File: config.mk
export PLATFORM = ihp-sg13g2
export DESIGN_NAME = alu_share_arbiter_flat
export DESIGN_NICKNAME = d
export VERILOG_FILES = /design/src/rtl/alu_share_arbiter_pkg.sv /design/src/rtl/alu_share_arbiter_if.sv /design/src/rtl/alu_share_arbiter_rr_arbiter.sv /design/src/rtl/alu_share_arbiter.sv /design/src/flat_wrapper.sv
export SDC_FILE = /design/constraint.sdc
export NUM_CORES = 1
export LEC_CHECK = 0
export ABC_CLOCK_PERIOD_IN_PS = 6500
export BUFFER_PORTS_ARGS = -buffer_cell sg13g2_buf_2
export CORE_MARGIN = 24
export CORE_UTILIZATION = 49
export CTS_CLUSTER_SIZE = 5
export DETAILED_ROUTE_END_ITERATION = 8
export PLACE_DENSITY_LB_ADDON = 0.08
export SETUP_SLACK_MARGIN = 0.05
export SYNTH_ARGS = -nofsm -noshare
export SYNTH_HDL_FRONTEND = slang
export SYNTH_SLANG_ARGS = --single-unit
File: constraint.sdc
create_clock -name clk -period 6.5 [get_ports clk]
set_input_delay 1.95 -clock clk [delete_from_list [all_inputs] [get_ports clk]]
set_output_delay 1.95 -clock clk [all_outputs]
set_load 0.1 [all_outputs]
File: src/rtl/alu_share_arbiter_pkg.sv
// Shared definitions for the ALU sharing arbiter: ALU op codes, FSM state encoding
// and a small op-class helper.
package alu_pkg;

   localparam logic [3:0] ALU_AND  = 4'b0000;
   localparam logic [3:0] ALU_OR   = 4'b0001;
   localparam logic [3:0] ALU_ADD  = 4'b0010;
   localparam logic [3:0] ALU_XOR  = 4'b0011;
   localparam logic [3:0] ALU_SLL  = 4'b0100;
   localparam logic [3:0] ALU_SRL  = 4'b0101;
   localparam logic [3:0] ALU_SUB  = 4'b0110;
   localparam logic [3:0] ALU_SRA  = 4'b0111;
   localparam logic [3:0] ALU_SLT  = 4'b1000;
   localparam logic [3:0] ALU_SLTU = 4'b1001;

   typedef enum logic [1:0] {
      ST_IDLE = 2'b00,
      ST_EXEC = 2'b01,
      ST_RESP = 2'b10
   } arb_state_t;

   // Only arithmetic ops carry meaningful carry/overflow out of the ALU.
   function automatic logic is_addsub(input logic [3:0] op);
      return (op == ALU_ADD) || (op == ALU_SUB);
   endfunction

endpackage

File: src/rtl/alu_share_arbiter_if.sv
// Requester, response and ALU-side signals of the ALU sharing arbiter.
// rsp_flags exists only when ALU_FLAG_RETURN_EN is defined.
interface alu_share_arbiter_if #(
   parameter int NUM_REQ = 2,
   parameter int XLEN    = 64
);
   logic [NUM_REQ-1:0]      req_valid;
   logic [NUM_REQ-1:0]      req_ready;
   logic [4*NUM_REQ-1:0]    req_op;
   logic [XLEN*NUM_REQ-1:0] req_rs1;
   logic [XLEN*NUM_REQ-1:0] req_rs2;
   logic [NUM_REQ-1:0]      rsp_valid;
   logic [NUM_REQ-1:0]      rsp_ready;
   logic [XLEN-1:0]         rsp_rd;
`ifdef ALU_FLAG_RETURN_EN
   logic [2:0]              rsp_flags;
`endif
   logic [XLEN-1:0]         alu_rs1;
   logic [XLEN-1:0]         alu_rs2;
   logic [3:0]              alu_control;
   logic [XLEN-1:0]         alu_rd;
   logic                    alu_zero;
   logic                    alu_carry;
   logic                    alu_overflow;
   logic                    busy;

   modport slave (
      input  req_valid, req_op, req_rs1, req_rs2, rsp_ready,
             alu_rd, alu_zero, alu_carry, alu_overflow,
      output req_ready, rsp_valid, rsp_rd, alu_rs1, alu_rs2, alu_control, busy
`ifdef ALU_FLAG_RETURN_EN
      , output rsp_flags
`endif
   );

   modport master (
      output req_valid, req_op, req_rs1, req_rs2, rsp_ready,
             alu_rd, alu_zero, alu_carry, alu_overflow,
      input  req_ready, rsp_valid, rsp_rd, alu_rs1, alu_rs2, alu_control, busy
`ifdef ALU_FLAG_RETURN_EN
      , input rsp_flags
`endif
   );

endinterface

File: src/rtl/alu_share_arbiter_rr_arbiter.sv
// Round-robin pick: first asserted request at or after the pointer, wrapping.
// Produces the one-hot grant, its index and an any-request flag.
module rr_arbiter
   import alu_pkg::*;
#(
   parameter int NUM_REQ = 2,
   parameter int IW      = 1
) (
   input  logic [NUM_REQ-1:0] i_req,
   input  logic [IW-1:0]      i_ptr,
   output logic [NUM_REQ-1:0] o_grant,
   output logic [IW-1:0]      o_idx,
   output logic               o_any
);

   function automatic logic [IW-1:0] wrap_add(input logic [IW-1:0] base, input int ofs);
      int s;
      s = int'(base) + ofs;
      if (s >= NUM_REQ) s = s - NUM_REQ;
      return IW'(s);
   endfunction

   always_comb begin
      o_grant = '0;
      o_idx   = '0;
      o_any   = 1'b0;
      for (int k = 0; k < NUM_REQ; k++) begin
         if (!o_any && i_req[wrap_add(i_ptr, k)]) begin
            o_any                      = 1'b1;
            o_idx                      = wrap_add(i_ptr, k);
            o_grant[wrap_add(i_ptr, k)] = 1'b1;
         end
      end
   end

endmodule

File: src/rtl/alu_share_arbiter.sv
// Shares one combinational ALU among NUM_REQ requesters: round-robin accept, one op in
// flight (IDLE -> EXEC -> RESP). Optional flag return under macro ALU_FLAG_RETURN_EN.
module alu_share_arbiter
   import alu_pkg::*;
#(
   parameter int NUM_REQ = 2,
   parameter int XLEN    = 64
) (
   input logic               clk,
   input logic               rst,
   alu_share_arbiter_if.slave bus
);

   localparam int IW = (NUM_REQ > 1) ? $clog2(NUM_REQ) : 1;

   arb_state_t         r_state;
   logic [IW-1:0]      r_ptr;
   logic [NUM_REQ-1:0] r_grant;
   logic [NUM_REQ-1:0] r_rsp_valid;
   logic [3:0]         r_op;
   logic [XLEN-1:0]    r_rs1;
   logic [XLEN-1:0]    r_rs2;
   logic [XLEN-1:0]    r_rd;
   logic               r_busy;

   logic [NUM_REQ-1:0] w_grant;
   logic [IW-1:0]      w_gidx;
   logic               w_any;
   logic               w_rsp_hs;

   rr_arbiter #(
      .NUM_REQ (NUM_REQ),
      .IW      (IW)
   ) u_rr (
      .i_req   (bus.req_valid),
      .i_ptr   (r_ptr),
      .o_grant (w_grant),
      .o_idx   (w_gidx),
      .o_any   (w_any)
   );

   assign w_rsp_hs      = |(r_rsp_valid & bus.rsp_ready);
   assign bus.req_ready = (r_state == ST_IDLE) ? w_grant : '0;
   assign bus.rsp_valid = r_rsp_valid;
   assign bus.rsp_rd    = r_rd;
   assign bus.alu_rs1   = r_rs1;
   assign bus.alu_rs2   = r_rs2;
   assign bus.alu_control = r_op;
   assign bus.busy      = r_busy;

`ifdef ALU_FLAG_RETURN_EN
   logic [2:0] r_flags;
   assign bus.rsp_flags = r_flags;
`else
   logic w_unused_flags;
   assign w_unused_flags = ^{bus.alu_zero, bus.alu_carry, bus.alu_overflow};
`endif

   // Operand regs are only rewritten on accept so the ALU inputs stay quiet when idle.
   always_ff @(posedge clk or posedge rst) begin
      if (rst) begin
         r_state     <= ST_IDLE;
         r_ptr       <= '0;
         r_grant     <= '0;
         r_rsp_valid <= '0;
         r_op        <= '0;
         r_rs1       <= '0;
         r_rs2       <= '0;
         r_rd        <= '0;
         r_busy      <= 1'b0;
`ifdef ALU_FLAG_RETURN_EN
         r_flags     <= '0;
`endif
      end else begin
         case (r_state)
            ST_IDLE: begin
               if (w_any) begin
                  r_op    <= bus.req_op[4*int'(w_gidx) +: 4];
                  r_rs1   <= bus.req_rs1[XLEN*int'(w_gidx) +: XLEN];
                  r_rs2   <= bus.req_rs2[XLEN*int'(w_gidx) +: XLEN];
                  r_grant <= w_grant;
                  r_ptr   <= (int'(w_gidx) == NUM_REQ-1) ? '0 : w_gidx + 1'b1;
                  r_busy  <= 1'b1;
                  r_state <= ST_EXEC;
               end
            end
            ST_EXEC: begin
               r_rd        <= bus.alu_rd;
               r_rsp_valid <= r_grant;
`ifdef ALU_FLAG_RETURN_EN
               r_flags     <= {is_addsub(r_op) & bus.alu_overflow,
                               is_addsub(r_op) & bus.alu_carry,
                               (bus.alu_rd == '0)};
`endif
               r_state     <= ST_RESP;
            end
            ST_RESP: begin
               if (w_rsp_hs) begin
                  r_rsp_valid <= '0;
                  r_rd        <= '0;
`ifdef ALU_FLAG_RETURN_EN
                  r_flags     <= '0;
`endif
                  r_busy      <= 1'b0;
                  r_state     <= ST_IDLE;
               end
            end
            default: begin
               r_rsp_valid <= '0;
               r_busy      <= 1'b0;
               r_state     <= ST_IDLE;
            end
         endcase
      end
   end

endmodule
File: src/flat_wrapper.sv
// flat-port wrapper written by rule: the top's interface ports become plain ports
module alu_share_arbiter_flat import alu_pkg::*;
#(
   parameter int NUM_REQ = 2,
   parameter int XLEN    = 64
)
  (clk, rst, bus_req_valid, bus_req_op, bus_req_rs1, bus_req_rs2, bus_rsp_ready, bus_alu_rd, bus_alu_zero, bus_alu_carry, bus_alu_overflow, bus_req_ready, bus_rsp_valid, bus_rsp_rd, bus_alu_rs1, bus_alu_rs2, bus_alu_control, bus_busy);
  alu_share_arbiter_if #(.NUM_REQ(NUM_REQ), .XLEN(XLEN)) bus_i ();
  input logic clk;
  input logic rst;
  input wire logic [$bits(bus_i.req_valid)-1:0] bus_req_valid;
  input wire logic [$bits(bus_i.req_op)-1:0] bus_req_op;
  input wire logic [$bits(bus_i.req_rs1)-1:0] bus_req_rs1;
  input wire logic [$bits(bus_i.req_rs2)-1:0] bus_req_rs2;
  input wire logic [$bits(bus_i.rsp_ready)-1:0] bus_rsp_ready;
  input wire logic [$bits(bus_i.alu_rd)-1:0] bus_alu_rd;
  input wire logic [$bits(bus_i.alu_zero)-1:0] bus_alu_zero;
  input wire logic [$bits(bus_i.alu_carry)-1:0] bus_alu_carry;
  input wire logic [$bits(bus_i.alu_overflow)-1:0] bus_alu_overflow;
  output wire logic [$bits(bus_i.req_ready)-1:0] bus_req_ready;
  output wire logic [$bits(bus_i.rsp_valid)-1:0] bus_rsp_valid;
  output wire logic [$bits(bus_i.rsp_rd)-1:0] bus_rsp_rd;
  output wire logic [$bits(bus_i.alu_rs1)-1:0] bus_alu_rs1;
  output wire logic [$bits(bus_i.alu_rs2)-1:0] bus_alu_rs2;
  output wire logic [$bits(bus_i.alu_control)-1:0] bus_alu_control;
  output wire logic [$bits(bus_i.busy)-1:0] bus_busy;
  assign bus_i.req_valid = bus_req_valid;
  assign bus_i.req_op = bus_req_op;
  assign bus_i.req_rs1 = bus_req_rs1;
  assign bus_i.req_rs2 = bus_req_rs2;
  assign bus_i.rsp_ready = bus_rsp_ready;
  assign bus_i.alu_rd = bus_alu_rd;
  assign bus_i.alu_zero = bus_alu_zero;
  assign bus_i.alu_carry = bus_alu_carry;
  assign bus_i.alu_overflow = bus_alu_overflow;
  assign bus_req_ready = bus_i.req_ready;
  assign bus_rsp_valid = bus_i.rsp_valid;
  assign bus_rsp_rd = bus_i.rsp_rd;
  assign bus_alu_rs1 = bus_i.alu_rs1;
  assign bus_alu_rs2 = bus_i.alu_rs2;
  assign bus_alu_control = bus_i.alu_control;
  assign bus_busy = bus_i.busy;
  alu_share_arbiter #(.NUM_REQ(NUM_REQ), .XLEN(XLEN)) u_core (.clk(clk), .rst(rst), .bus(bus_i));
endmodule
**Word level (Yosys, flattened, before mapping)**

Cells that the tools add are included.

- Register bits: 204
- Input bits: 337
- Output and inout port bits: 201
- Logic and storage cells: 73

- Add/subtract/negate cells: 4
- $lt $le $gt $ge: 8
- Equality and inequality tests: 4
- Shift-type cells: 3
- Muxes and demuxes: 29
- Bitwise gates (word level): 4
- Reductions and logical operators: 12

Operators with widths:

| operator | number |
|---|---|
| $shiftx A128 B8 Y64 | 2 |
| $pmux W64 S2 | 1 |
| $mux W64 | 1 |
| $mux W1 | 17 |
| $pmux W2 S3 | 2 |
| $mux W2 | 5 |
| $lt A1 B2 Y1 const B | 4 |
| $reduce_and A2 Y1 | 4 |
| $shiftx A8 B4 Y4 | 1 |
| $logic_and A1 B1 Y1 | 3 |
| $pmux W1 S3 | 1 |
| $reduce_and A3 Y1 | 1 |
| $add A1 B1 Y2 const B | 1 |
| $and A2 B2 Y2 | 1 |
| $demux W1 S1 | 2 |
| $eq A2 B1 Y1 const B | 1 |
| $eq A2 B2 Y1 const B | 1 |
| $ge A1 B1 Y1 const B | 2 |
| $ge A1 B2 Y1 const B | 1 |
| $ge A2 B2 Y1 const B | 1 |
| $logic_not A2 Y1 | 1 |
| $ne A2 B1 Y1 const B | 1 |
| $ne A2 B2 Y1 const B | 1 |
| $not A1 Y1 | 2 |
| 6 further kinds | 7 |

**Logic depth before layout (Yosys ltp)**

Gate-level depths: netlist of run 1.

- Word-level depth: 15
- Gate-level depth with buffers: 7
- Gate-level depth less buffers: 3

**By module**

From an unflattened synthesis of run 1, not the netlist that was laid out.

- Cells, all modules: 744
- Area, all modules: 17461.7 um2

By module, submodules not included:

| module | instances | cells each | area an instance (um2) | seq. area each (um2) |
|---|---|---|---|---|
| alu_share_arbiter | 1 | 738 | 17412.8 | 9993.7 |
| rr_arbiter | 1 | 6 | 49.0 | 0.0 |

**Worst setup path before layout of run 1**

No wires, ideal clock.

- Kind: input port to output port
- From: input port bus_req_valid[0]
- To: output port bus_req_ready[1]
- Data arrival time: 2.730 ns
- Data required time: 4.550 ns
- Slack: 1.820 ns
- Cell stages on the path: 6
- Buffers on the path: 4
- Cells stage by stage: buf_8 -> nand2b_1 -> buf_8 -> buf_8 -> buf_2 -> and3_1

- Word-level cells in the longest chain between the ends: 7
- Elaborated cells between the ends (all ways): 11
- Those cells by class: mux (8); bitwise (1); reduce/logical (2)

Ends and longest elaborated chain:

| element | line | RTL |
|---|---|---|
| from (decl) | flat_wrapper.sv:11 | `input wire logic [$bits(bus_i.req_valid)-1:0] bus_req_valid;` |
| $mux W1 (implied by the code) (2 in a row) | alu_share_arbiter_rr_arbiter.sv:28 | `if (!o_any && i_req[wrap_add(i_ptr, k)]) begin` |
| $mux W1 | alu_share_arbiter_rr_arbiter.sv:28 |  |
| $logic_not A1 Y1 | alu_share_arbiter_rr_arbiter.sv:28 |  |
| $logic_and A1 B1 Y1 | alu_share_arbiter_rr_arbiter.sv:28 |  |
| $mux W2 (*) | alu_share_arbiter_rr_arbiter.sv:28 |  |
| $mux W2 (*) | alu_share_arbiter.sv:43 | `assign bus.req_ready = (r_state == ST_IDLE) ? w_grant : '0;` |
| to (decl) | flat_wrapper.sv:20 | `output wire logic [$bits(bus_i.req_ready)-1:0] bus_req_ready;` |

Mark *: on every way between the ends. The rest lies on a longest branch, timed or not. The select of a mux whose other input is x is not followed.

**Worst setup path after layout of run 1**

- From: input port bus_req_valid[1]
- To: output port bus_req_ready[0]

Same word-level chain as after synthesis.

==> reports/results.tsv, run 1 <==
stage	metric	value	unit
timing	fmax	216	MHz
power	p_leak	0.921	µW
timing	relSlewSlack	85.0	%
route	dr.pass1.iters	5	
clock_tree	cts_made_buffers	50	
setup_path	startpoint_type	input port	
route	post_drt_wl_per_cell	34.8	µm
clock_tree	cts-root-buf	buf_8	
yosys	synth_comb_area_leader	simple AND/OR/NAND/NOR gates	
power	ir_worst_vdd	3.95	mV
global_route	grt_pass1_wl	87800	µm
setup_path	r2r_slack	4.36	ns
finish	final_nets	2103	
placed_design	routabilityCongestion	0.616	
clock_tree	clockBufferDepth	3	
global_route	grt_pass1_vias	11648	
yosys	synth-seq-cells	204	
route	vias	11422	
timing	report.final.slew_viol_count	0	
floorplanning	coreArea	37700	µm²
finish	fillers	1882	
route	vias_per_cell	6.45	
yosys	netlist_area	18700	µm²
clock_tree	clk_pin_slew	0.02	ns
route	drc_errors	0	
timing	worst_pin_slew	0.376	ns
yosys	synth-compound-area-share	9.99	%
floorplanning	dieArea	59300	µm²
clock_tree	cts.repair.resized	0	
route	dr_wl_metal3	28900	µm
yosys	yosys_warnings	1	
setup_path	required	4.55	ns
route	antenna_left	0	
yosys	synthSimpleGateAreaFrac	27.6	%
global_route	grt_max_degree	9	
finish	final_cell_mix	534 x buf_2, 264 x nand4_1, 226 x buf_1, 204 x dfrbpq_1, 136 x o21ai_1	
finish	final_common_cell	buf_2	
route	routed_wl	61600	µm
clock_tree	cts_sinks	204	
floorplanning	start_util	49.7	%
yosys	synthMuxAreaShare	0	%
power	power_density	310	nW/µm²
timing	fin_ws	1.88	ns
floorplanning	pin_count	538	
global_route	grt.total_usage	13.2	%
finish	area_delta_synth_final	38.5	%
power	p_sw_share	44.6	%
clock_tree	cts_setup_buffers	0	
min_path	min_from	u_core.r_grant[1]	
timing	min_period	4.62	ns
yosys	yosysUniqueCellTypes	23	
yosys	syn_nets	1436	
route	first_iter_violations	874	
job	drv_cap	0	
yosys	postSynthCellCount	1099	
yosys	syn_area_per_cell	17.0	µm²
clock_tree	cts_tree	built	
global_route	antenna_found_initial	0	
timing	drv_fanout	0	
placed_design	place_ws	1.85	ns
placed_design	io_buffers	534	
floorplanning	die_y	243	µm
finish	fin_util	68.9	%
clock_tree	insertion_delay	0.31	ns
timing	skew	0.00516	ns
finish	drive_gt1_share	33.5	%
power	combPwrFrac	46.0	%
placed_design	post-dp-hpwl	51200	µm
power	seqPwrFrac	33.8	%
clock_tree	htree_levels	3	
finish	antenna_cells	0	
timing	grt_setup_unrepaired	false	
min_path	hp-class	reg -> reg	
setup_path	crit_path_start	bus_req_valid[1]	
floorplanning	num_rows	51	
setup_path	worstPathArrival	2.67	ns
yosys	ys_seq_area_share	53.4	%
floorplanning	fp.dieW	243	µm
setup_path	path_max_fanout	8	
timing	hold_viol	0	
power	p_int	4450	µW
route	wl_metal4	2470	µm
setup_path	cp-end-kind	output port	
route	wl_metal2	30200	µm
power	power_frac_clock	20.2	%
setup_path	reg2reg_from	u_core.r_state[1]	
floorplanning	taps	0	
timing	tns	0	ns
global_route	overflow	0	
timing	period_share	71.1	%
power	power.switching	3590	µW
setup_path	path_class	in -> out	
status	status	finished clean	
yosys	synth_xor_area_share	0	%
timing	setup_viol	0	
clock_tree	ctsHoldBuffers	0	
==> final cells by class <==
| cell class | instances | area [µm²] | share of cell area (%) |
|---|---|---|---|
| Sequential cell | 204 | 9990 | 38.5 |
| Multi-Input combinational cell | 745 | 7030 | 27.1 |
| Timing Repair Buffer | 760 | 6480 | 25.0 |
| Clock buffer | 57 | 2390 | 9.21 |
| Inverter | 5 | 27.2 | 0.105 |
| Clock inverter | 1 | 5.44 | 0.0210 |
==> power groups by stage <==
stage	registers (µW)	clock network, µW	logic, µW
after floorplan	4600	0	1090
after CTS	2720	1630	3690
after global routing	2760	1680	3880
after detailed placement	2720	0	3690
after global placement	2710	0	3660
final	2720	1630	3700
==> metrics by stage <==
step	area, µm²	instances	hold WS, ns	power, µW
after detailed placement	23500	1714	0.279	6410
after CTS	25900	1772	0.291	8040
after global routing	25900	1772	0.309	8320
after floorplan	18700	1099	0.263	5690
final	25900	1772	0.283	8040
after global placement	23500	1714	0.273	6370
==> synth_stat cells, drive strengths merged <==
master | n | area [µm²]
a21o | 2 | 25.4
a21oi | 65 | 590
a22oi | 2 | 21.7
and3 | 2 | 25.4
buf | 145 | 1670
dfrbpq | 204 | 9990
inv | 5 | 27.2
nand2 | 131 | 951
nand2b | 4 | 41.7
nand3 | 133 | 1210
nand3b | 1 | 12.7
nand4 | 264 | 2870
nor2 | 2 | 18.1
nor2b | 1 | 12.7
nor3 | 1 | 9.07
o21ai | 136 | 1230
or2 | 1 | 9.07
==> final timing paths <==
kind / endpoint / cells after the start
setup / recovery: bus_req_ready[0] / 4
min in group asynchronous: u_core.bus.rsp_rd[9] / 2
hold reg to reg: u_core.bus.rsp_valid[1] / 2
setup reg to reg: u_core.bus.alu_rs1[3] / 11
max in group asynchronous: u_core.bus.alu_rs2[4] / 7
hold / removal: u_core.bus.rsp_valid[1] / 2
==> state kept, by name, summed over array words and instances, names as in the netlist <==
register / cells
u_core.bus.alu_rs2: 64
u_core.bus.busy: 1
u_core.r_ptr: 1
u_core.r_grant: 2
u_core.bus.rsp_rd: 64
u_core.r_state: 2
u_core.bus.rsp_valid: 2
u_core.bus.alu_control: 4
u_core.bus.alu_rs1: 64
==> cell families after synthesis <==
family                 after synthesis
buffers and inverters              150
and+or+nand+nor                    540
DFF                                204
AOI/OAI and AO/OA                  205
==> routing by layer <==
layer | track usage [%] | up-vias | part of all wire, %
Metal1 | - | 5624 | -
Metal2 | 31.4 | 5452 | 49
Metal4 | 0.421 | 2 | 4.0
Metal3 | 21.9 | 344 | 47
Metal5 | 0 | - | 0.019
==> critical path: stages <==
cell and delay [ns]:
buf_2 0.12, nand2_1 0.22, and3_1 0.17, buf_2 0.21
(Power assumes the default switching activity.)
==> run 2, diff against run 1 <==
--- a/config.mk
+++ b/config.mk
@@ -5,10 +5,11 @@
 export SDC_FILE = /design/constraint.sdc
 export NUM_CORES = 1
 export LEC_CHECK = 0
-export ABC_CLOCK_PERIOD_IN_PS = 6500
+export ABC_AREA = 1
+export ABC_CLOCK_PERIOD_IN_PS = 4700
 export BUFFER_PORTS_ARGS = -buffer_cell sg13g2_buf_2
 export CORE_MARGIN = 24
-export CORE_UTILIZATION = 49
+export CORE_UTILIZATION = 47
 export CTS_CLUSTER_SIZE = 5
 export DETAILED_ROUTE_END_ITERATION = 8
 export PLACE_DENSITY_LB_ADDON = 0.08
==> constraint.sdc (replaced) <==
create_clock -name clk -period 4.7 [get_ports clk]
set_input_delay 1.41 -clock clk [delete_from_list [all_inputs] [get_ports clk]]
set_output_delay 1.41 -clock clk [all_outputs]
set_load 0.1 [all_outputs]
==> run 2 against run 1 <==
Compared with the run above: area after synthesis fell by 12%; non-clock buffer count fell by 111; total power rose by 33%; setup slack got worse by 0.82 ns; highest routed layer unchanged.
==> reports/results.tsv, run 2 <==
stage	metric	value	unit
yosys	yosys-top-cells-count	592 x nand2_1, 204 x dfrbpq_1, 135 x nand3_1, 23 x buf_1	
clock_tree	cts-root-buf	buf_8	
power	power_density	448	nW/µm²
setup_path	path_max_fanout	8	
floorplanning	num_rows	48	
timing	grt_setup_unrepaired	false	
global_route	use_metal4	0.316	%
clock_tree	cts_sinks	204	
yosys	syn_area_per_cell	16.2	µm²
placed_design	routabilityCongestion	0.652	
yosys	synth-seq-cells	204	
setup_path	startpoint_type	input port	
finish	area_delta_synth_final	44.4	%
floorplanning	coreArea	34000	µm²
status	status	finished clean	
floorplanning	pin_count	538	
route	post_drt_wl_per_cell	31.9	µm
setup_path	worstPathArrival	2.23	ns
yosys	ys_top_cells_by_area	dfrbpq_1 61%, nand2_1 26%, nand3_1 7.4%	
finish	final_common_cell	nand2_1	
power	ir_worst_vdd	10.3	mV
power	seqPwrFrac	35.2	%
timing	hold_viol	0	
power	p_sw_share	43.5	%
placed_design	io_buffers	534	
power	power_frac_clock	21.0	%
route	antenna_left	0	
floorplanning	fp.dieW	235	µm
route	dr.pass1.iters	5	
clock_tree	cts_setup_buffers	0	
min_path	hp-class	reg -> reg	
timing	min_period	3.64	ns
clock_tree	cts_made_buffers	50	
timing	fmax	275	MHz
timing	setup_viol	0	
timing	tns	0	ns
timing	drv_fanout	0	
finish	final_nets	1998	
timing	worst_pin_slew	0.357	ns
power	p_leak	0.817	µW
global_route	grt.total_usage	12.3	%
global_route	grt_pass1_vias	9413	
setup_path	rr_worst_depth	12	
timing	relSlewSlack	85.8	%
clock_tree	insertion_delay	0.31	ns
floorplanning	taps	0	
floorplanning	start_util	48.6	%
yosys	synth.largest_area_cell	dfrbpq_1	
global_route	grt_max_degree	9	
global_route	antenna_found_initial	0	
floorplanning	dieArea	55400	µm²
yosys	synth_top_area_share	60.6	%
route	vias	8906	
yosys	ys_seq_area_share	60.6	%
setup_path	path_class	in -> out	
clock_tree	clockBufferDepth	3	
floorplanning	die_y	235	µm
power	combPwrFrac	43.8	%
finish	fin_cells	1667	
placed_design	placed_cells	1609	
placed_design	post-dp-hpwl	45100	µm
finish	antenna_cells	0	
yosys	netlist_area	16500	µm²
yosys	synth_flop_cell	dfrbpq_1	
route	vias_per_cell	5.34	
clock_tree	clk_pin_slew	0.02	ns
setup_path	cp-end-kind	output port	
timing	report.final.slew_viol_count	0	
global_route	use_metal2	29.4	%
route	routed_wl	53200	µm
global_route	grt_pass1_wl	74300	µm
global_route	overflow	0	
clock_tree	cts.repair.resized	0	
clock_tree	htree_levels	3	
timing	period_share	77.5	%
finish	final_cell_mix	592 x nand2_1, 535 x buf_2, 204 x dfrbpq_1, 135 x nand3_1, 114 x buf_1	
power	power.switching	4640	µW
clock_tree	cts_tree	built	
yosys	synth.most_common_cell	nand2_1	
global_route	top_usage_layer	Metal2	
timing	skew	0.00764	ns
clock_tree	ctsHoldBuffers	0	
yosys	syn_nets	1356	
route	drc_errors	0	
global_route	grt.metal3_usage	20.3	%
route	first_iter_violations	634	
setup_path	required	3.29	ns
yosys	postSynthCellCount	1019	
min_path	hold_path_depth	2	
yosys	yosys_warnings	1	
power	p_int	6040	µW
yosys	yosysUniqueCellTypes	12	
job	drv_cap	0	
finish	drive_gt1_share	36.1	%
-- run 2: kinds of logic after synthesis --
| group | share of synthesized area (%) |
|---|---|
| and+or+nand+nor | 34.1 |
| DFF | 60.6 |
| buffers and inverters | 4.95 |
| AOI/OAI and AO/OA | 0.440 |
-- run 2: metal layers --
layer,wire (µm),up-vias
Metal5,58,-
Metal4,1650,8
Metal3,24900,187
Metal2,26600,4051
Metal1,-,4660
-- run 2: power groups by stage --
stage / clock network [µW] / registers, µW / logic, µW
6_report: 2240 / 3770 / 4680
5_1_grt: 2320 / 3820 / 4920
4_1_cts: 2250 / 3770 / 4700
3_5_place_dp: 0 / 3760 / 4700
3_3_place_gp: 0 / 3750 / 4650
2_1_floorplan: 0 / 6350 / 1080
-- run 2: worst max-delay path, stage by stage --
cell     delay [ns]
buf_2          0.07
o21ai_1        0.30
nor2_2         0.20
buf_2          0.25
-- run 2: worst paths after layout --
check	slack, ns	endpoint	from
max	1.06	bus_req_ready[0]	bus_req_valid[0]
min	0.28	u_core.bus.rsp_rd[37]	u_core.bus.rsp_rd[37]
max reg2reg	2.74	u_core.bus.alu_rs1[54]	u_core.r_ptr
min reg2reg	0.28	u_core.bus.rsp_rd[37]	u_core.bus.rsp_rd[37]
max in group asynchronous	2.37	u_core.bus.alu_control[3]	rst
min in group asynchronous	1.38	u_core.bus.alu_rs2[13]	rst
-- run 2: final cells by class --
| type | instances | area, µm² |
|---|---|---|
| Inverter | 12 | 67.1 |
| Clock buffer | 57 | 2390 |
| Sequential cell | 204 | 9990 |
| Clock inverter | 1 | 5.44 |
| Timing Repair Buffer | 649 | 5680 |
| Multi-Input combinational cell | 744 | 5690 |
| Fill cell | 1675 | 10100 |
-- run 2: stage by stage --
step	power [µW]	hold slack [ns]	instance area [µm²]	utilization, %	setup slack [ns]
2_1_floorplan	7430	0.276	16500	-	1.32
3_3_place_gp	8400	0.274	21400	63.1	1.06
3_5_place_dp	8460	0.278	21400	63.1	1.04
4_1_cts	10700	0.288	23800	70.2	1.03
5_1_grt	11100	0.300	23800	70.2	0.947
6_report	10700	0.281	23800	70.2	1.06
==> run 3, diff against run 2 <==
--- a/config.mk
+++ b/config.mk
@@ -5,11 +5,11 @@
 export SDC_FILE = /design/constraint.sdc
 export NUM_CORES = 1
 export LEC_CHECK = 0
-export ABC_AREA = 1
-export ABC_CLOCK_PERIOD_IN_PS = 4700
+export ABC_AREA = 0
+export ABC_CLOCK_PERIOD_IN_PS = 3500
 export BUFFER_PORTS_ARGS = -buffer_cell sg13g2_buf_2
 export CORE_MARGIN = 24
-export CORE_UTILIZATION = 47
+export CORE_UTILIZATION = 49
 export CTS_CLUSTER_SIZE = 5
 export DETAILED_ROUTE_END_ITERATION = 8
 export PLACE_DENSITY_LB_ADDON = 0.08
==> constraint.sdc (replaced) <==
create_clock -name clk -period 3.5 [get_ports clk]
set_input_delay 1.05 -clock clk [delete_from_list [all_inputs] [get_ports clk]]
set_output_delay 1.05 -clock clk [all_outputs]
set_load 0.1 [all_outputs]
==> run 3 against run 2 <==
Compared with the run above: register-to-register slack got worse by 1.2 ns; utilization fell by 0.95 points; first-iteration DRC count rose by 45%; count of clock-buffer cells in the layout did not move; sequential share of layout area fell by 3.6 points; routed wire length rose by 16%; critical path type unchanged; critical path depth did not move; highest routed layer unchanged.
==> reports/results.tsv, run 3 (synthesis gave the netlist of run 1 again) <==
stage	metric	value	unit
status	status	finished clean	
placed_design	place_ws	0.703	ns
route	antenna_left	0	
route	post_drt_wl_per_cell	34.5	µm
power	ir_worst_vdd	10.5	mV
timing	min_period	2.75	ns
finish	final_cell_mix	536 x buf_2, 264 x nand4_1, 235 x buf_1, 204 x dfrbpq_1, 136 x o21ai_1	
setup_path	path_class	in -> out	
floorplanning	die_y	243	µm
setup_path	cp-end-kind	output port	
placed_design	post-dp-hpwl	51300	µm
floorplanning	pin_count	538	
setup_path	worstPathArrival	1.70	ns
route	drc_errors	0	
clock_tree	cts_setup_buffers	0	
job	drv_cap	0	
finish	area_delta_synth_final	39.2	%
setup_path	crit_chain	buf_2 -> nand2b_1 -> and3_1 -> buf_16	
finish	drive_gt1_share	33.5	%
setup_path	startpoint_type	input port	
min_path	hp-class	reg -> reg	
route	first_iter_violations	922	
global_route	antenna_found_initial	0	
clock_tree	cts_sinks	204	
timing	worst_pin_slew	0.393	ns
timing	report.final.slew_viol_count	0	
clock_tree	cts-root-buf	buf_8	
clock_tree	insertion_delay	0.31	ns
finish	fin_cells	1784	
setup_path	cp_slowest_cell	nand2b_1	
clock_tree	ctsHoldBuffers	0	
global_route	grt_max_degree	9	
timing	fin_ws	0.753	ns
route	highest_layer	Metal5	
timing	drv_fanout	0	
setup_path	required	2.45	ns
placed_design	io_buffers	534	
global_route	overflow	0	
floorplanning	num_rows	51	
route	wl_metal4	2740	µm
route	routed_wl	61600	µm
route	dr_wl_metal3	29400	µm
clock_tree	cts.repair.resized	0	
finish	antenna_cells	0	
clock_tree	clockBufferDepth	3	
timing	setup_viol	0	
route	vias_per_cell	6.47	
global_route	grt.total_usage	13.1	%
timing	skew	0.0116	ns
route	dr.pass1.iters	5	
clock_tree	cts_made_buffers	50	
finish	final_common_cell	buf_2	
floorplanning	start_util	49.7	%
setup_path	path_max_fanout	8	
setup_path	critPathTopFamily	simple AND/OR/NAND/NOR gates	
route	vias	11546	
floorplanning	taps	0	
clock_tree	cts_tree	built	
finish	final_nets	2115	
timing	period_share	78.5	%
timing	tns	0	ns
global_route	grt_pass1_vias	11730	
timing	hold_viol	0	
placed_design	routabilityCongestion	0.622	
clock_tree	htree_levels	3	
floorplanning	dieArea	59300	µm²
setup_path	slowest_delay	0.23	ns
floorplanning	fp.dieW	243	µm
power	p_leak	0.924	µW
power	power_density	574	nW/µm²
timing	fmax	364	MHz
power	finalPower	15000	µW
timing	relSlewSlack	84.3	%
global_route	grt_pass1_wl	87400	µm
timing	grt_setup_unrepaired	false	
placed_design	placed_cells	1726	
route	wl_metal2	29400	µm
clock_tree	clk_pin_slew	0.02	ns
setup_path	path_buf_inv	2	
floorplanning	coreArea	37700	µm²
==> run 3: cell count changes in the layout (fill, tap and decap cells not counted), moves of 2 or more <==
cell	previous run	this run
o21ai_1	6	136
nor2_2	4	1
nand2b_1	0	3
a22oi_1	0	2
nand4_1	0	264
nand2_2	5	0
nand3_1	135	133
nand2_1	592	131
a21o_1	0	2
buf_1	114	235
inv_1	12	5
and3_1	0	2
a21oi_1	2	65
==> run 3: layout make-up <==
| class | instances | area [µm²] |
|---|---|---|
| clock buffers | 57 | 2390 |
| clock inverters | 1 | 5.44 |
| fillers | 1834 | 11600 |
| inverters | 5 | 29.0 |
| multi-input cells | 745 | 7030 |
| flip-flops and latches | 204 | 9990 |
| repair buffers | 772 | 6610 |
==> run 3: final timing paths <==
check                      slack [ns]                       to               from  cells past startpoint
setup / recovery                 0.75         bus_req_ready[1]   bus_req_valid[0]                      4
hold / removal                   0.29  u_core.bus.rsp_valid[1]  u_core.r_grant[1]                      2
setup reg to reg                 1.57    u_core.bus.alu_rs2[5]  u_core.r_state[1]                     10
hold reg to reg                  0.29  u_core.bus.rsp_valid[1]  u_core.r_grant[1]                      2
max in group asynchronous        1.64    u_core.bus.rsp_rd[58]                rst                      6
min in group asynchronous        1.02   u_core.bus.alu_rs2[48]                rst                      2
==> run 3: layer usage <==
metal	track usage, %	up-vias
Metal1	-	5644
Metal2	30.6	5492
Metal3	22.1	402
Metal4	0.694	8
Metal5	0	-
==> run 3: report_power, final <==
group | total [µW] | internal (µW) | switching (µW)
clock network | 3020 | 2160 | 855
logic | 6870 | 1440 | 5440
registers | 5060 | 4690 | 369
total | 15000 | 8290 | 6660
==> run 3: stage by stage <==
stage | hold WS, ns | area (µm²) | util, %
after floorplan | 0.263 | 18700 | -
after global placement | 0.283 | 23700 | 62.8
after detailed placement | 0.281 | 23700 | 62.8
after CTS | 0.290 | 26100 | 69.2
after global routing | 0.307 | 26100 | 69.2
final | 0.291 | 26100 | 69.2
==> run 3: worst reg2reg max path, delay by kind of cell (launching register included) <==
| family | cells | stage delay [ns] |
|---|---|---|
| buf+inv | 7 | 1.23 |
| simple gates | 3 | 0.33 |
| flops | 1 | 0.24 |
